<file path="config.mk">
export PLATFORM = asap7
export DESIGN_NAME = dec3_8_pipe_flat
export DESIGN_NICKNAME = d
export VERILOG_FILES = /design/src/rtl/dec3_8_pipe_if.sv /design/src/rtl/dec3_8_pipe.sv /design/src/flat_wrapper.sv
export SDC_FILE = /design/constraint.sdc
export NUM_CORES = 1
export LEC_CHECK = 0
export BUFFER_PORTS_ARGS = -buffer_cell BUFx2_ASAP7_75t_R
export CAP_MARGIN = 20
export CORE_MARGIN = 3
export CORE_UTILIZATION = 54
export CORNER = TC
export CTS_BUF_LIST = BUFx4_ASAP7_75t_R BUFx8_ASAP7_75t_R
export DETAILED_ROUTE_END_ITERATION = 12
export PLACE_DENSITY = 0.82
export SYNTH_ARGS = -nofsm -noshare
export SYNTH_HDL_FRONTEND = slang
export SYNTH_SLANG_ARGS = --single-unit
</file>
<file path="constraint.sdc">
# times in ps, capacitances in fF
create_clock -name clk -period 340 [get_ports clk]
set_clock_uncertainty 15 [all_clocks]
set_input_delay 17 -clock clk [delete_from_list [all_inputs] [get_ports clk]]
set_output_delay 17 -clock clk [all_outputs]
set_load 2 [all_outputs]
</file>
<file path="src/rtl/dec3_8_pipe_if.sv">
// ---------------------------------------------------------------------------
// dec3_8_pipe_if
// Purpose : Groups the two valid/ready streams of the pipelined 3-to-8
//           decoder. The input stream carries binary codes. The output stream
//           carries the one-hot select word.
// Signals : in_valid  - producer has a code on in_code
//           in_code   - 3-bit binary code 0..7
//           in_ready  - decoder accepts in_code this cycle
//           out_valid - decoder presents a decoded word on out_y
//           out_y     - one-hot decode of the FIFO head
//           out_ready - consumer accepts out_y this cycle
// Modports: master - producer/consumer side (drives in_*, out_ready)
//           slave  - decoder side (drives in_ready, out_valid, out_y)
// ---------------------------------------------------------------------------
interface dec3_8_pipe_if;
    logic       in_valid;
    logic [2:0] in_code;
    logic       in_ready;
    logic       out_valid;
    logic [7:0] out_y;
    logic       out_ready;

    modport master (
        output in_valid, in_code, out_ready,
        input  in_ready, out_valid, out_y
    );

    modport slave (
        input  in_valid, in_code, out_ready,
        output in_ready, out_valid, out_y
    );
endinterface

</file>
<file path="src/rtl/dec3_8_pipe.sv">
// ---------------------------------------------------------------------------
// dec3_8_pipe
// Purpose : Registered 3-to-8 decoder at the decode end of the 8:3 encoder
//           path. Codes are buffered in a 2-entry FIFO. The head is presented
//           as a one-hot word. Completed output handshakes are counted.
// Params  : OUT_ACTIVE_LOW - 1: asserted bit is 0 and the others are 1
//                            0: asserted bit is 1 and the others are 0
//           CNT_W          - width of dec_count
// Ports   : clk       - single clock, rising edge
//           rst       - asynchronous, active-high reset
//           en        - 1: accept new codes; 0: in_ready held low while
//                       the FIFO keeps draining
//           bus       - valid/ready streams (slave modport)
//           dec_count - completed output handshakes, modulo 2**CNT_W
// ---------------------------------------------------------------------------
module dec3_8_pipe #(
    parameter bit OUT_ACTIVE_LOW = 1'b0,
    parameter int CNT_W          = 8
) (
    input  logic             clk,
    input  logic             rst,
    input  logic             en,
    dec3_8_pipe_if.slave     bus,
    output logic [CNT_W-1:0] dec_count
);

    typedef enum logic [1:0] {
        EMPTY = 2'd0,
        ONE   = 2'd1,
        FULL  = 2'd2
    } state_t;

    localparam logic [7:0] INACTIVE = OUT_ACTIVE_LOW ? 8'hFF : 8'h00;

    state_t     state_q, state_d;
    logic [2:0] head_q, head_d;
    logic [2:0] tail_q, tail_d;
    logic       push, pop;
    logic [7:0] onehot;

    // in_ready depends only on registered state, en and rst.
    // out_ready does not reach it combinationally.
    assign bus.in_ready  = en & ~rst & (state_q != FULL);
    assign bus.out_valid = (state_q != EMPTY);

    assign push = bus.in_valid  & bus.in_ready;
    assign pop  = bus.out_valid & bus.out_ready;

    // Occupancy FSM and FIFO data movement
    always_comb begin
        // NOTE: every output gets a default first, so a path that leaves
        // one unassigned cannot infer a latch.
        state_d = state_q;
        head_d  = head_q;
        tail_d  = tail_q;
        case (state_q)
            EMPTY: begin
                if (push) begin
                    state_d = ONE;
                    head_d  = bus.in_code;
                end
            end
            ONE: begin
                if (push && !pop) begin
                    state_d = FULL;
                    tail_d  = bus.in_code;
                end else if (pop && !push) begin
                    state_d = EMPTY;
                end else if (push && pop) begin
                    // The head leaves and the new code replaces it.
                    head_d = bus.in_code;
                end
            end
            FULL: begin
                if (pop) begin
                    state_d = ONE;
                    head_d  = tail_q;
                end
            end
            default: state_d = EMPTY;
        endcase
    end

    always_ff @(posedge clk or posedge rst) begin
        // NOTE: sequential state uses non-blocking assignments, so every
        // register samples values from before the edge.
        if (rst) begin
            state_q <= EMPTY;
        end else begin
            state_q <= state_d;
        end
    end

    // NOTE: FIFO storage has no reset. Nothing reads it unless the
    // occupancy state says it holds data, and the state is reset.
    always_ff @(posedge clk) begin
        head_q <= head_d;
        tail_q <= tail_d;
    end

    always_ff @(posedge clk or posedge rst) begin
        if (rst) begin
            dec_count <= '0;
        end else if (pop) begin
            dec_count <= dec_count + CNT_W'(1);
        end
    end

    // Decode the head. Force all bits inactive when nothing is presented.
    assign onehot    = 8'b0000_0001 << head_q;
    assign bus.out_y = !bus.out_valid ? INACTIVE
                     : (OUT_ACTIVE_LOW ? ~onehot : onehot);

endmodule

</file>
<file path="src/flat_wrapper.sv">
// flat-port wrapper written by rule: the top's interface ports become plain ports
module dec3_8_pipe_flat 
#(
    parameter bit OUT_ACTIVE_LOW = 1'b0,
    parameter int CNT_W          = 8
)
  (clk, rst, en, dec_count, bus_in_valid, bus_in_code, bus_out_ready, bus_in_ready, bus_out_valid, bus_out_y);
  dec3_8_pipe_if bus_i ();
  input  logic clk;
  input  logic rst;
  input  logic en;
  output logic [CNT_W-1:0] dec_count;
  input wire logic [$bits(bus_i.in_valid)-1:0] bus_in_valid;
  input wire logic [$bits(bus_i.in_code)-1:0] bus_in_code;
  input wire logic [$bits(bus_i.out_ready)-1:0] bus_out_ready;
  output wire logic [$bits(bus_i.in_ready)-1:0] bus_in_ready;
  output wire logic [$bits(bus_i.out_valid)-1:0] bus_out_valid;
  output wire logic [$bits(bus_i.out_y)-1:0] bus_out_y;
  assign bus_i.in_valid = bus_in_valid;
  assign bus_i.in_code = bus_in_code;
  assign bus_i.out_ready = bus_out_ready;
  assign bus_in_ready = bus_i.in_ready;
  assign bus_out_valid = bus_i.out_valid;
  assign bus_out_y = bus_i.out_y;
  dec3_8_pipe #(.OUT_ACTIVE_LOW(OUT_ACTIVE_LOW), .CNT_W(CNT_W)) u_core (.clk(clk), .rst(rst), .en(en), .bus(bus_i), .dec_count(dec_count));
endmodule
</file>
==> results of run 1 <==
[per-layer routing]
metal / share of wire / wire (µm) / vias up / track usage
M4: 0.16 / 46 / 14 / 0.0239
M3: 0.42 / 123 / 78 / 0.0559
M6: 0 / 0 / 0 / 0
M5: 0.034 / 10 / 0 / 0.0103
M7: 0 / 0 / - / 0
M1: - / - / 394 / -
M2: 0.38 / 111 / 512 / 0.0636
[area by class of cell]
type	count	area, µm²
Clock buffer	4	0.481
Sequential cell	16	5.54
Tap cell	32	0.933
Fill cell	104	3.69
Inverter	22	0.962
Timing Repair Buffer	37	2.71
Multi-Input combinational cell	52	5.77
Tie cell	10	0.437
[registers in the layout, indices dropped and copies added, names as in the netlist]
| register | count |
|---|---|
| u_core.tail_q | 3 |
| u_core.head_q | 3 |
| u_core.dec_count | 8 |
| u_core.state_q | 2 |
[path summary, 6_finish.rpt]
kind	from	to	slack (ps)	cells past startpoint
min in group asynchronous	rst	u_core.dec_count[1]	14	5
worst min register to register	u_core.dec_count[7]	u_core.dec_count[7]	51	2
max in group asynchronous	rst	u_core.dec_count[6]	276	5
worst max register to register	u_core.state_q[0]	u_core.dec_count[7]	74	4
worst max-delay path	u_core.state_q[0]	bus_out_y[6]	48	5
worst min-delay path	bus_in_valid	u_core.state_q[0]	1	4
[kinds of logic (layout without fill, tap and decap cells)]
family	count (synthesis)	in the layout	synth area share
flip-flops	16	16	0.447
other	1	10	0.00353
XOR/XNOR	5	5	0.0671
buffers and inverters	23	63	0.0835
AND/OR/NAND/NOR	35	35	0.269
AO/OA/AOI/OAI	12	12	0.129
[power groups by stage]
stage          Combinational [µW]  Sequential [µW]  Clock (µW)
2_1_floorplan                68.6              108           0
3_3_place_gp                 96.2              110           0
3_5_place_dp                 96.8              111           0
4_1_cts                      99.3              109        43.5
5_1_grt                       103              111        45.3
6_report                     97.4              109        42.8
[cell usage after synthesis, drive strengths merged]
| library cell | n | share of area |
|---|---|---|
| AND2 | 4 | 0.033 |
| AND3 | 6 | 0.042 |
| AND4 | 4 | 0.033 |
| AND5 | 1 | 0.0094 |
| AO21 | 1 | 0.0071 |
| AO31 | 1 | 0.019 |
| BUF | 1 | 0.0059 |
| DFFASRHQN | 10 | 0.31 |
| DFFHQN | 6 | 0.14 |
| INV | 22 | 0.078 |
| NAND2 | 5 | 0.035 |
| NOR2 | 3 | 0.021 |
| OA21 | 4 | 0.033 |
| OA222 | 3 | 0.042 |
| OAI21 | 3 | 0.028 |
| OR2 | 3 | 0.021 |
| OR3 | 2 | 0.014 |
| OR4 | 5 | 0.041 |
| OR5 | 2 | 0.019 |
| TIEHI | 1 | 0.0035 |
| XNOR2 | 5 | 0.067 |
[worst min-delay path, stage by stage]
cell,delay [ps]
BUFx2,19
AO31x2,21
AO21x1,17
NAND2x1,8
[metrics by stage]
step | total power, µW | setup WS [ps] | hold WS, ps | area [µm²]
4_1_cts | 251 | 46.8 | 0.643 | 16.8
3_3_place_gp | 206 | 77.8 | 23.0 | 15.6
6_report | 249 | 48.3 | 1.44 | 16.8
5_1_grt | 260 | 38.4 | 0.883 | 16.8
3_5_place_dp | 207 | 73.3 | 23.6 | 15.6
2_1_floorplan | 176 | 80.3 | -1.63 | 12.8
==> out/metrics.yaml, run 1 <==
outcome:
  status: "complete, no violations"
power_and_ir_drop:
  leakage_uw: 0.0123
  cellInternalPower_uw: 164
  p_comb_frac: 0.391
  switching_share: 0.343
  irDropWorstVdd_uv: 4990
  p_per_area_nw_per_um2: 14800
  power.switching_uw: 85.5
  seqPwrFrac: 0.438
  pwr-share-clk: 0.172
finish:
  syn_to_final_growth_pct: 35.9
  layout_commonest_cell: "BUFx2"
  drive_gt1_frac: 0.418
  final_nets: 150
  final_cell_mix: "BUFx2 (36), INVx1 (22), DFFASRHQNx1 (10), TIEHIx1 (10)"
  finalNonFillerCells: 173
  postLayoutCoreUtil: 0.820
  diodes: 0
clocking:
  cts_tree: "done"
  clock-sinks: 16
  insertion_delay_ps: 50
  cts-root-buf: "BUFx4"
  clock_path_buffers: 2
  cts_setup_buffers: 0
  h-tree-depth: 1
  hold_buffers: 11
  cts.clk_slew.worst_paths_ps: 19
  cts_resized: 0
  cts_inserted_buffers: 3
global_routing:
  grt_pass1_vias: 937
  globalRoute.totalOverflow: 0
  grt_pass1_wl_um: 456
  grt_max_degree: 13
  grtUsageTotal: 0.0313
yosys:
  yosys_warnings: 1
  yosysUniqueCellTypes: 23
  ys_ff_latch: 16
  synth_cells: 92
  synth_area_per_cell_um2: 0.135
  synth-seq-area-share: 0.447
  synth_area_um2: 12.4
sta:
  worstMarginPinSlew_ps: 64.2
  rsz0062_at_grt: "false"
  finalSetupViolations: 0
  finalMaxSlewViolations: 0
  fin_crit_sh: 0.858
  max_slew_margin: 0.799
  period_needed_ps: 292
  finalHoldViolCount: 0
  fmax_ghz: 3.43
  tns_ps: 0
worst_setup_path:
  worstPathMaxFanout: 7
  worstSetupEndpointType: "output pin"
  cp_top_family: "simple AND/OR/NAND/NOR gates"
  cp_slowest_stage_delay_ps: 75
  crit_chain: "AND2x4 > INVx1 > AND2x2 > AND3x1 > BUFx2"
  cp.arrival_ps: 260
  worstSetupPathType: "reg -> out"
  cpMaxStageDelayCell: "DFFASRHQNx1"
  worstPathRequired_ps: 308
  critPathLaunchType: "flip-flop"
  timing.critical_path.buf_inv: 2
route:
  drt_iter0_drc: 15
  ant_nets: 0
  routed-via-count: 998
  first_pass_iters: 2
  wirelength_um: 292
  avgRoutedWirePerCell_um: 1.69
  route.detailed.drc: 0
  via_per_inst: 5.77
place:
  hpwl_um: 231
  dpl.cell_count: 158
  gp_congestion: 0.485
  place.port_buffers: 25
flow_run:
  cap_viol_max_count: 0
die:
  core_um2: 20.5
  io_pins: 26
  start_util: 0.604
  chipHeight_um: 10.8
  row_count: 16
  fp.dieW_um: 10.8
  die_area_um2: 116
hold_path:
  hold_class: "in -> reg"
(Power assumes the default switching activity.)
==> inputs of run 2 (changes only) <==
ABC_AREA = 1   (was not set)
CORE_UTILIZATION = 55   (was 54)
==> out/metrics.yaml, run 2 <==
outcome:
  status: "complete, no violations"  # unchanged
yosys:
  synthTopCellsByCount: "INVx1 (20), DFFASRHQNx1 (10), NOR2x1 (9), OAI21x1 (9)"  # was INVx1 (22), DFFASRHQNx1 (10), AND3x1 (6), DFFHQNx1 (6)
  synth_cells: 104  # was 92
  ys_ff_latch: 16  # unchanged
  yosysUniqueCellTypes: 20  # was 23
  synth_area_per_cell_um2: 0.133  # was 0.135 µm²
  synth.most_common_cell: "INVx1"  # unchanged
  synth-async-reset-ratio: 0.625  # unchanged
  synth_top_cell_by_area: "DFFASRHQNx1"  # unchanged
  synthDominantCellAreaShare: 0.274  # was 0.306
  synth-seq-area-share: 0.400  # was 0.447
  yosys_warnings: 1  # unchanged
  synth_top_flop_cell: "DFFASRHQNx1"  # unchanged
  yosys-top-cells-area: "DFFASRHQNx1 (27%), DFFHQNx1 (13%), XOR2x2 (8.1%)"  # was DFFASRHQNx1 (31%), DFFHQNx1 (14%), INVx1 (7.8%)
  synth_area_um2: 13.8  # was 12.4 µm²
worst_setup_path:
  reg2reg_from: "u_core.state_q[1]"  # was u_core.state_q[0]
  worstSetupEndpointType: "output pin"  # unchanged
  worstPathRequired_ps: 308  # about the same
  crit_chain: "NAND2x2 > AND2x2 > AND3x1 > BUFx2"  # was AND2x4 > INVx1 > AND2x2 > AND3x1 > BUFx2
  cpMaxStageDelayCell: "DFFASRHQNx1"  # unchanged
  rr_worst_depth: 6  # was 4
  startpoint: "u_core.state_q[0]"  # unchanged
  timing.rr.end: "u_core.tail_q[2]"  # was u_core.dec_count[7]
  worstSetupPathType: "reg -> out"  # unchanged
  cp_slowest_stage_delay_ps: 89  # was 75 ps
  worstPathMaxFanout: 5  # was 7
  timing.critical_path.buf_inv: 1  # was 2
  cp_top_family: "flip-flops"  # was simple AND/OR/NAND/NOR gates
  critPathCapture: "bus_out_y[4]"  # was bus_out_y[6]
  critPathLaunchType: "flip-flop"  # unchanged
  cp.arrival_ps: 246  # was 260 ps
  r2r_slack_ps: 82  # was 74 ps
  worstSetupPathDepth: 4  # was 5
route:
  route.detailed.drc: 0  # unchanged
  m2_length_um: 111  # unchanged
  ant_nets: 0  # unchanged
  dr_wl_m4_um: 36  # was 46 µm
  via_per_inst: 5.11  # was 5.77
  drt_iter0_drc: 6  # was 15
  first_pass_iters: 2  # unchanged
  avgRoutedWirePerCell_um: 1.50  # was 1.69 µm
  routed-via-count: 961  # was 998
  top_layer: "M5"  # unchanged
  routed-wl-m3_um: 117  # was 123 µm
  wirelength_um: 282  # was 292 µm
finish:
  syn_to_final_growth_pct: 33.0  # was 35.9%
  regMostFlops: "u_core.dec_count"  # unchanged
  layout_commonest_cell: "BUFx2"  # unchanged
  n_fill_cell: 113  # was 104
  diodes: 0  # unchanged
  drive_gt1_frac: 0.409  # was 0.418
  final_cell_mix: "BUFx2 (37), INVx1 (20), DFFASRHQNx1 (10), TIEHIx1 (10)"  # was BUFx2 (36), INVx1 (22), DFFASRHQNx1 (10), TIEHIx1 (10)
  largest_reg_flops: 8  # unchanged
  reg_top3: "u_core.dec_count x8, u_core.head_q x3, u_core.tail_q x3"  # unchanged
  final_nets: 163  # was 150
place:
  gp_congestion: 0.502  # was 0.485
  hpwl_um: 229  # was 231 µm
  pre_cts_ws_ps: 86.6  # was 73.3 ps
  place.port_buffers: 25  # unchanged
sta:
  finalMaxSlewViolations: 0  # unchanged
  fin_ws_ps: 61.9  # was 48.3 ps
  fin_crit_sh: 0.818  # was 0.858
  finalSetupViolations: 0  # unchanged
  max_slew_margin: 0.770  # was 0.799
  rsz0062_at_grt: "false"  # unchanged
  finalHoldViolCount: 0  # unchanged
  worstMarginPinSlew_ps: 73.6  # was 64.2 ps
  fmax_ghz: 3.60  # was 3.43 GHz
  tns_ps: 0  # unchanged
  period_needed_ps: 278  # was 292 ps
clocking:
  clock_path_buffers: 2  # unchanged
  clock-sinks: 16  # unchanged
  cts_resized: 0  # unchanged
  cts_tree: "done"  # unchanged
  hold_buffers: 12  # was 11
  insertion_delay_ps: 51  # was 50 ps
  cts-root-buf: "BUFx4"  # unchanged
  cts.clk_slew.worst_paths_ps: 20  # was 19 ps
  h-tree-depth: 1  # unchanged
  cts_setup_buffers: 0  # unchanged
  cts_inserted_buffers: 3  # unchanged
die:
  fp.dieW_um: 11.0  # was 10.8 µm
  start_util: 0.607  # was 0.604
  io_pins: 26  # unchanged
  row_count: 17  # was 16
  die_area_um2: 121  # was 116 µm²
  core_um2: 22.8  # was 20.5 µm²
  chipHeight_um: 11.0  # was 10.8 µm
power_and_ir_drop:
  leakage_uw: 0.0132  # was 0.0123 µW
  irDropWorstVdd_uv: 7490  # was 4990 µV
  p_per_area_nw_per_um2: 18800  # was 14800 nW/µm²
global_routing:
  grt_pass1_wl_um: 465  # was 456 µm
  grt_pass1_vias: 963  # was 937
  grtUsageTotal: 0.0300  # was 0.0313
  grt_max_degree: 11  # was 13
  globalRoute.totalOverflow: 0  # unchanged
hold_path:
  hold_class: "in -> async"  # was in -> reg
flow_run:
  cap_viol_max_count: 0  # unchanged
==> run 2: per-stage QoR <==
| step | total power (µW) | hold slack (ps) | util | std cells | instance area (µm²) |
|---|---|---|---|---|---|
| 2_1_floorplan | 259 | -11.7 | - | 113 | 14.2 |
| 3_3_place_gp | 297 | 12.6 | 0.747 | 172 | 17.0 |
| 3_5_place_dp | 300 | 12.9 | 0.747 | 172 | 17.0 |
| 4_1_cts | 349 | 7.98 | 0.807 | 188 | 18.4 |
| 5_1_grt | 361 | 10.8 | 0.807 | 188 | 18.4 |
| 6_report | 345 | 9.81 | 0.807 | 188 | 18.4 |
==> run 2: worst reg2reg max path, delay by kind of cell, from the launching register on <==
family	cells	stage delay (ps)
AOI/OAI and AO/OA	1	10
and+or+nand+nor	4	116
DFF	1	89
buffers and inverters	1	20
==> run 2: worst min-delay path by stage <==
stage,end,slack [ps],depth (start not counted)
floorplan,u_core.dec_count[0],-12,1
global placement,u_core.dec_count[4],13,2
detailed placement,u_core.dec_count[2],13,2
CTS,u_core.head_q[2],8,5
global route,u_core.state_q[0],11,5
finish,u_core.state_q[0],10,5
==> run 2: layout make-up <==
| type | count | area, µm² | share of cell area |
|---|---|---|---|
| Inverter | 23 | 1.06 | 0.0578 |
| Sequential cell | 16 | 5.54 | 0.301 |
| Clock buffer | 4 | 0.481 | 0.0261 |
| Timing Repair Buffer | 37 | 2.70 | 0.147 |
| Multi-Input combinational cell | 64 | 7.19 | 0.391 |
| Tie cell | 10 | 0.437 | 0.0238 |
| Tap cell | 34 | 0.991 | 0.0539 |
==> run 2: logic make-up (layout without fill, tap and decap cells) <==
family          after synthesis  count (layout)  share of synthesized area
buf+inv                      23              64                     0.0769
compound gates               18              18                      0.143
flops                        16              16                      0.400
xor+xnor                      7               7                     0.0811
other cells                   1              10                    0.00316
simple gates                 39              39                      0.295
==> run 2: layer usage <==
layer  vias to the layer above  global-route usage
M7                           -                   0
M3                          52              0.0513
M5                           0              0.0128
M2                         486              0.0615
M6                           0                   0
M1                         407                   -
M4                          16              0.0225
==> run 2: where the power goes <==
part           internal (µW)  switching (µW)  leakage (µW)
clock                   25.7            17.5      0.000597
sequential              99.2            29.1       0.00316
combinational           81.6            92.0       0.00941
==> inputs of run 3 (changes only) <==
CORE_UTILIZATION = 50   (was 55)
PLACE_DENSITY = 0.79   (was 0.82)
clock period = 250 ps   (was 340 ps; I/O delays follow)
==> out/metrics.yaml, run 3 (synthesized netlist as in run 2, its figures left out) <==
outcome:
  status: "finished, violations left"  # was complete, no violations
  violations: "setup timing"
global_routing:
  grt_pass1_wl_um: 491  # was 465 µm
  grtUsageTotal: 0.0312  # was 0.0300
  grt_max_degree: 11  # unchanged
  globalRoute.totalOverflow: 0  # unchanged
  grt_pass1_vias: 1046  # was 963
clocking:
  clock-sinks: 16  # unchanged
  clock_path_buffers: 2  # unchanged
  h-tree-depth: 1  # unchanged
  cts-root-buf: "BUFx4"  # unchanged
  cts_inserted_buffers: 3  # unchanged
  cts_tree: "done"  # unchanged
  cts.clk_slew.worst_paths_ps: 20  # about the same
  insertion_delay_ps: 51  # about the same
route:
  routed-via-count: 1022  # was 961
  wirelength_um: 303  # was 282 µm
  via_per_inst: 5.06  # was 5.11
  first_pass_iters: 2  # unchanged
  avgRoutedWirePerCell_um: 1.50  # unchanged
  ant_nets: 0  # unchanged
  route.detailed.drc: 0  # unchanged
  drt_iter0_drc: 7  # was 6
place:
  hpwl_um: 242  # was 229 µm
  dpl.cell_count: 178  # was 172
  place.port_buffers: 25  # unchanged
  gp_congestion: 0.477  # was 0.502
  placed_cell_area_um2: 17.5  # was 17.0 µm²
sta:
  fin_crit_sh: 1.02
  period_needed_ps: 255
  finalHoldViolCount: 0  # unchanged
  max_slew_margin: 0.836  # was 0.770
  worstMarginPinSlew_ps: 52.5  # was 73.6 ps
  hold_ws_ps: 3.65  # was 9.81 ps
  rsz0062_at_grt: "true"  # was false
  finalMaxSlewViolations: 0  # unchanged
  finalSetupViolations: 8  # was 0
  fin_ws_ps: -5.38  # was 61.9 ps
  fmax_ghz: 3.92
worst_setup_path:
  worstSetupEndpointType: "output pin"  # unchanged
  worstPathRequired_ps: 223  # was 308 ps
  worstPathMaxFanout: 4  # was 5
  cp.arrival_ps: 228  # was 246 ps
  critPathLaunchType: "flip-flop"  # unchanged
  worstSetupPathType: "reg -> out"  # unchanged
power_and_ir_drop:
  p_comb_frac: 0.567  # was 0.503
  switching_share: 0.395  # was 0.402
  leakage_uw: 0.0157  # was 0.0132 µW
  power.switching_uw: 201  # was 139 µW
  irDropWorstVdd_uv: 11900  # was 7490 µV
  pwr-share-clk: 0.105  # was 0.125
  cellInternalPower_uw: 308  # was 207 µW
  seqPwrFrac: 0.327  # was 0.372
  p_per_area_nw_per_um2: 25800  # was 18800 nW/µm²
finish:
  finalNonFillerCells: 202  # was 188
  final_area_um2: 19.8  # was 18.4 µm²
  regMostFlops: "u_core.dec_count"  # unchanged
  largest_reg_flops: 8  # unchanged
  syn_to_final_growth_pct: 43.0  # was 33.0%
  final_nets: 175  # was 163
  reg_top3: "u_core.dec_count x8, u_core.head_q x3, u_core.tail_q x3"  # unchanged
  diodes: 0  # unchanged
  layout_commonest_cell: "BUFx2"  # unchanged
  final_cell_mix: "BUFx2 (29), INVx1 (20), BUFx3 (18)"  # was BUFx2 (37), INVx1 (20), DFFASRHQNx1 (10), TIEHIx1 (10)
  drive_gt1_frac: 0.452  # was 0.409
flow_run:
  cap_viol_max_count: 0  # unchanged
hold_path:
  hold_class: "in -> reg"  # was in -> async
die:
  chipHeight_um: 11.3  # was 11.0 µm
  core_um2: 25.2  # was 22.8 µm²
  row_count: 18  # was 17
  fp.dieW_um: 11.3  # was 11.0 µm
  io_pins: 26  # unchanged
  die_area_um2: 127  # was 121 µm²
  start_util: 0.549  # was 0.607
run 3: changes by cell type in the layout (fill, tap and decap cells not counted):
cell    change
AND2x2      -2
BUFx3      +18
BUFx6f      +2
BUFx4       +1
BUFx2       -8
AND2x4      +2
BUFx8       -1
run 3: metal layers:
layer / part of all wire / wire [µm] / track usage / vias up
M1: - / - / - / 431
M6: 0 / 0 / 0 / 0
M2: 0.31 / 95 / 0.0549 / 528
M3: 0.50 / 151 / 0.0623 / 40
M7: 0 / 0 / 0 / -
M4: 0.096 / 29 / 0.0185 / 23
M5: 0.086 / 26 / 0.0171 / 0
run 3: path summary, 6_finish.rpt:
path / start / slack (ps) / end / depth (start not counted)
max: u_core.state_q[0] / -5 / bus_out_y[0] / 5
min: bus_out_ready / 4 / u_core.dec_count[2] / 5
max reg2reg: u_core.state_q[1] / 10 / u_core.tail_q[2] / 7
min reg2reg: u_core.dec_count[5] / 51 / u_core.dec_count[5] / 1
max in group asynchronous: rst / 194 / u_core.dec_count[6] / 5
min in group asynchronous: rst / 5 / u_core.dec_count[2] / 5
run 3: power groups by stage:
stage	registers [µW]	logic (µW)	clock network, µW
CTS	166	292	53.0
floorplan	174	178	0
detailed placement	171	250	0
finish	167	289	53.7
global route	169	306	55.9
global placement	170	246	0
run 3: stage by stage:
step,setup TNS (ps),total power [µW],utilization,setup slack [ps]
CTS,-27.1,512,0.776,-4.01
floorplan,0,352,-,6.20
global placement,0,416,0.693,19.3
global route,-76.3,532,0.785,-10.8
finish,-29.7,510,0.785,-5.38
detailed placement,0,421,0.693,14.7
run 3: final cells by class:
class	count	area [µm²]
clock buffer	4	0.408
multi-input combinational	64	7.30
tie	10	0.437
sequential	16	5.54
fill	137	5.41
timing repair buffer	49	3.98
tap	36	1.05
inverter	23	1.06
run 3: timing repair:
| item | CTS | global route |
|---|---|---|
| setup buffers | 6 | 2 |
| pin swaps | 2 | 1 |
| hold endpoints to repair | 16 | 0 |
| gates resized for setup | 10 | 0 |
| hold buffers | 12 | 0 |
| endpoints found under the setup margin | 9 | 10 |
run 3: critical path: stages, from the launching register on:
cell and delay [ps]:
DFFASRHQNx1 65, BUFx3 28, NAND2x2 15, AND2x4 23, AND3x1 24, BUFx3 20
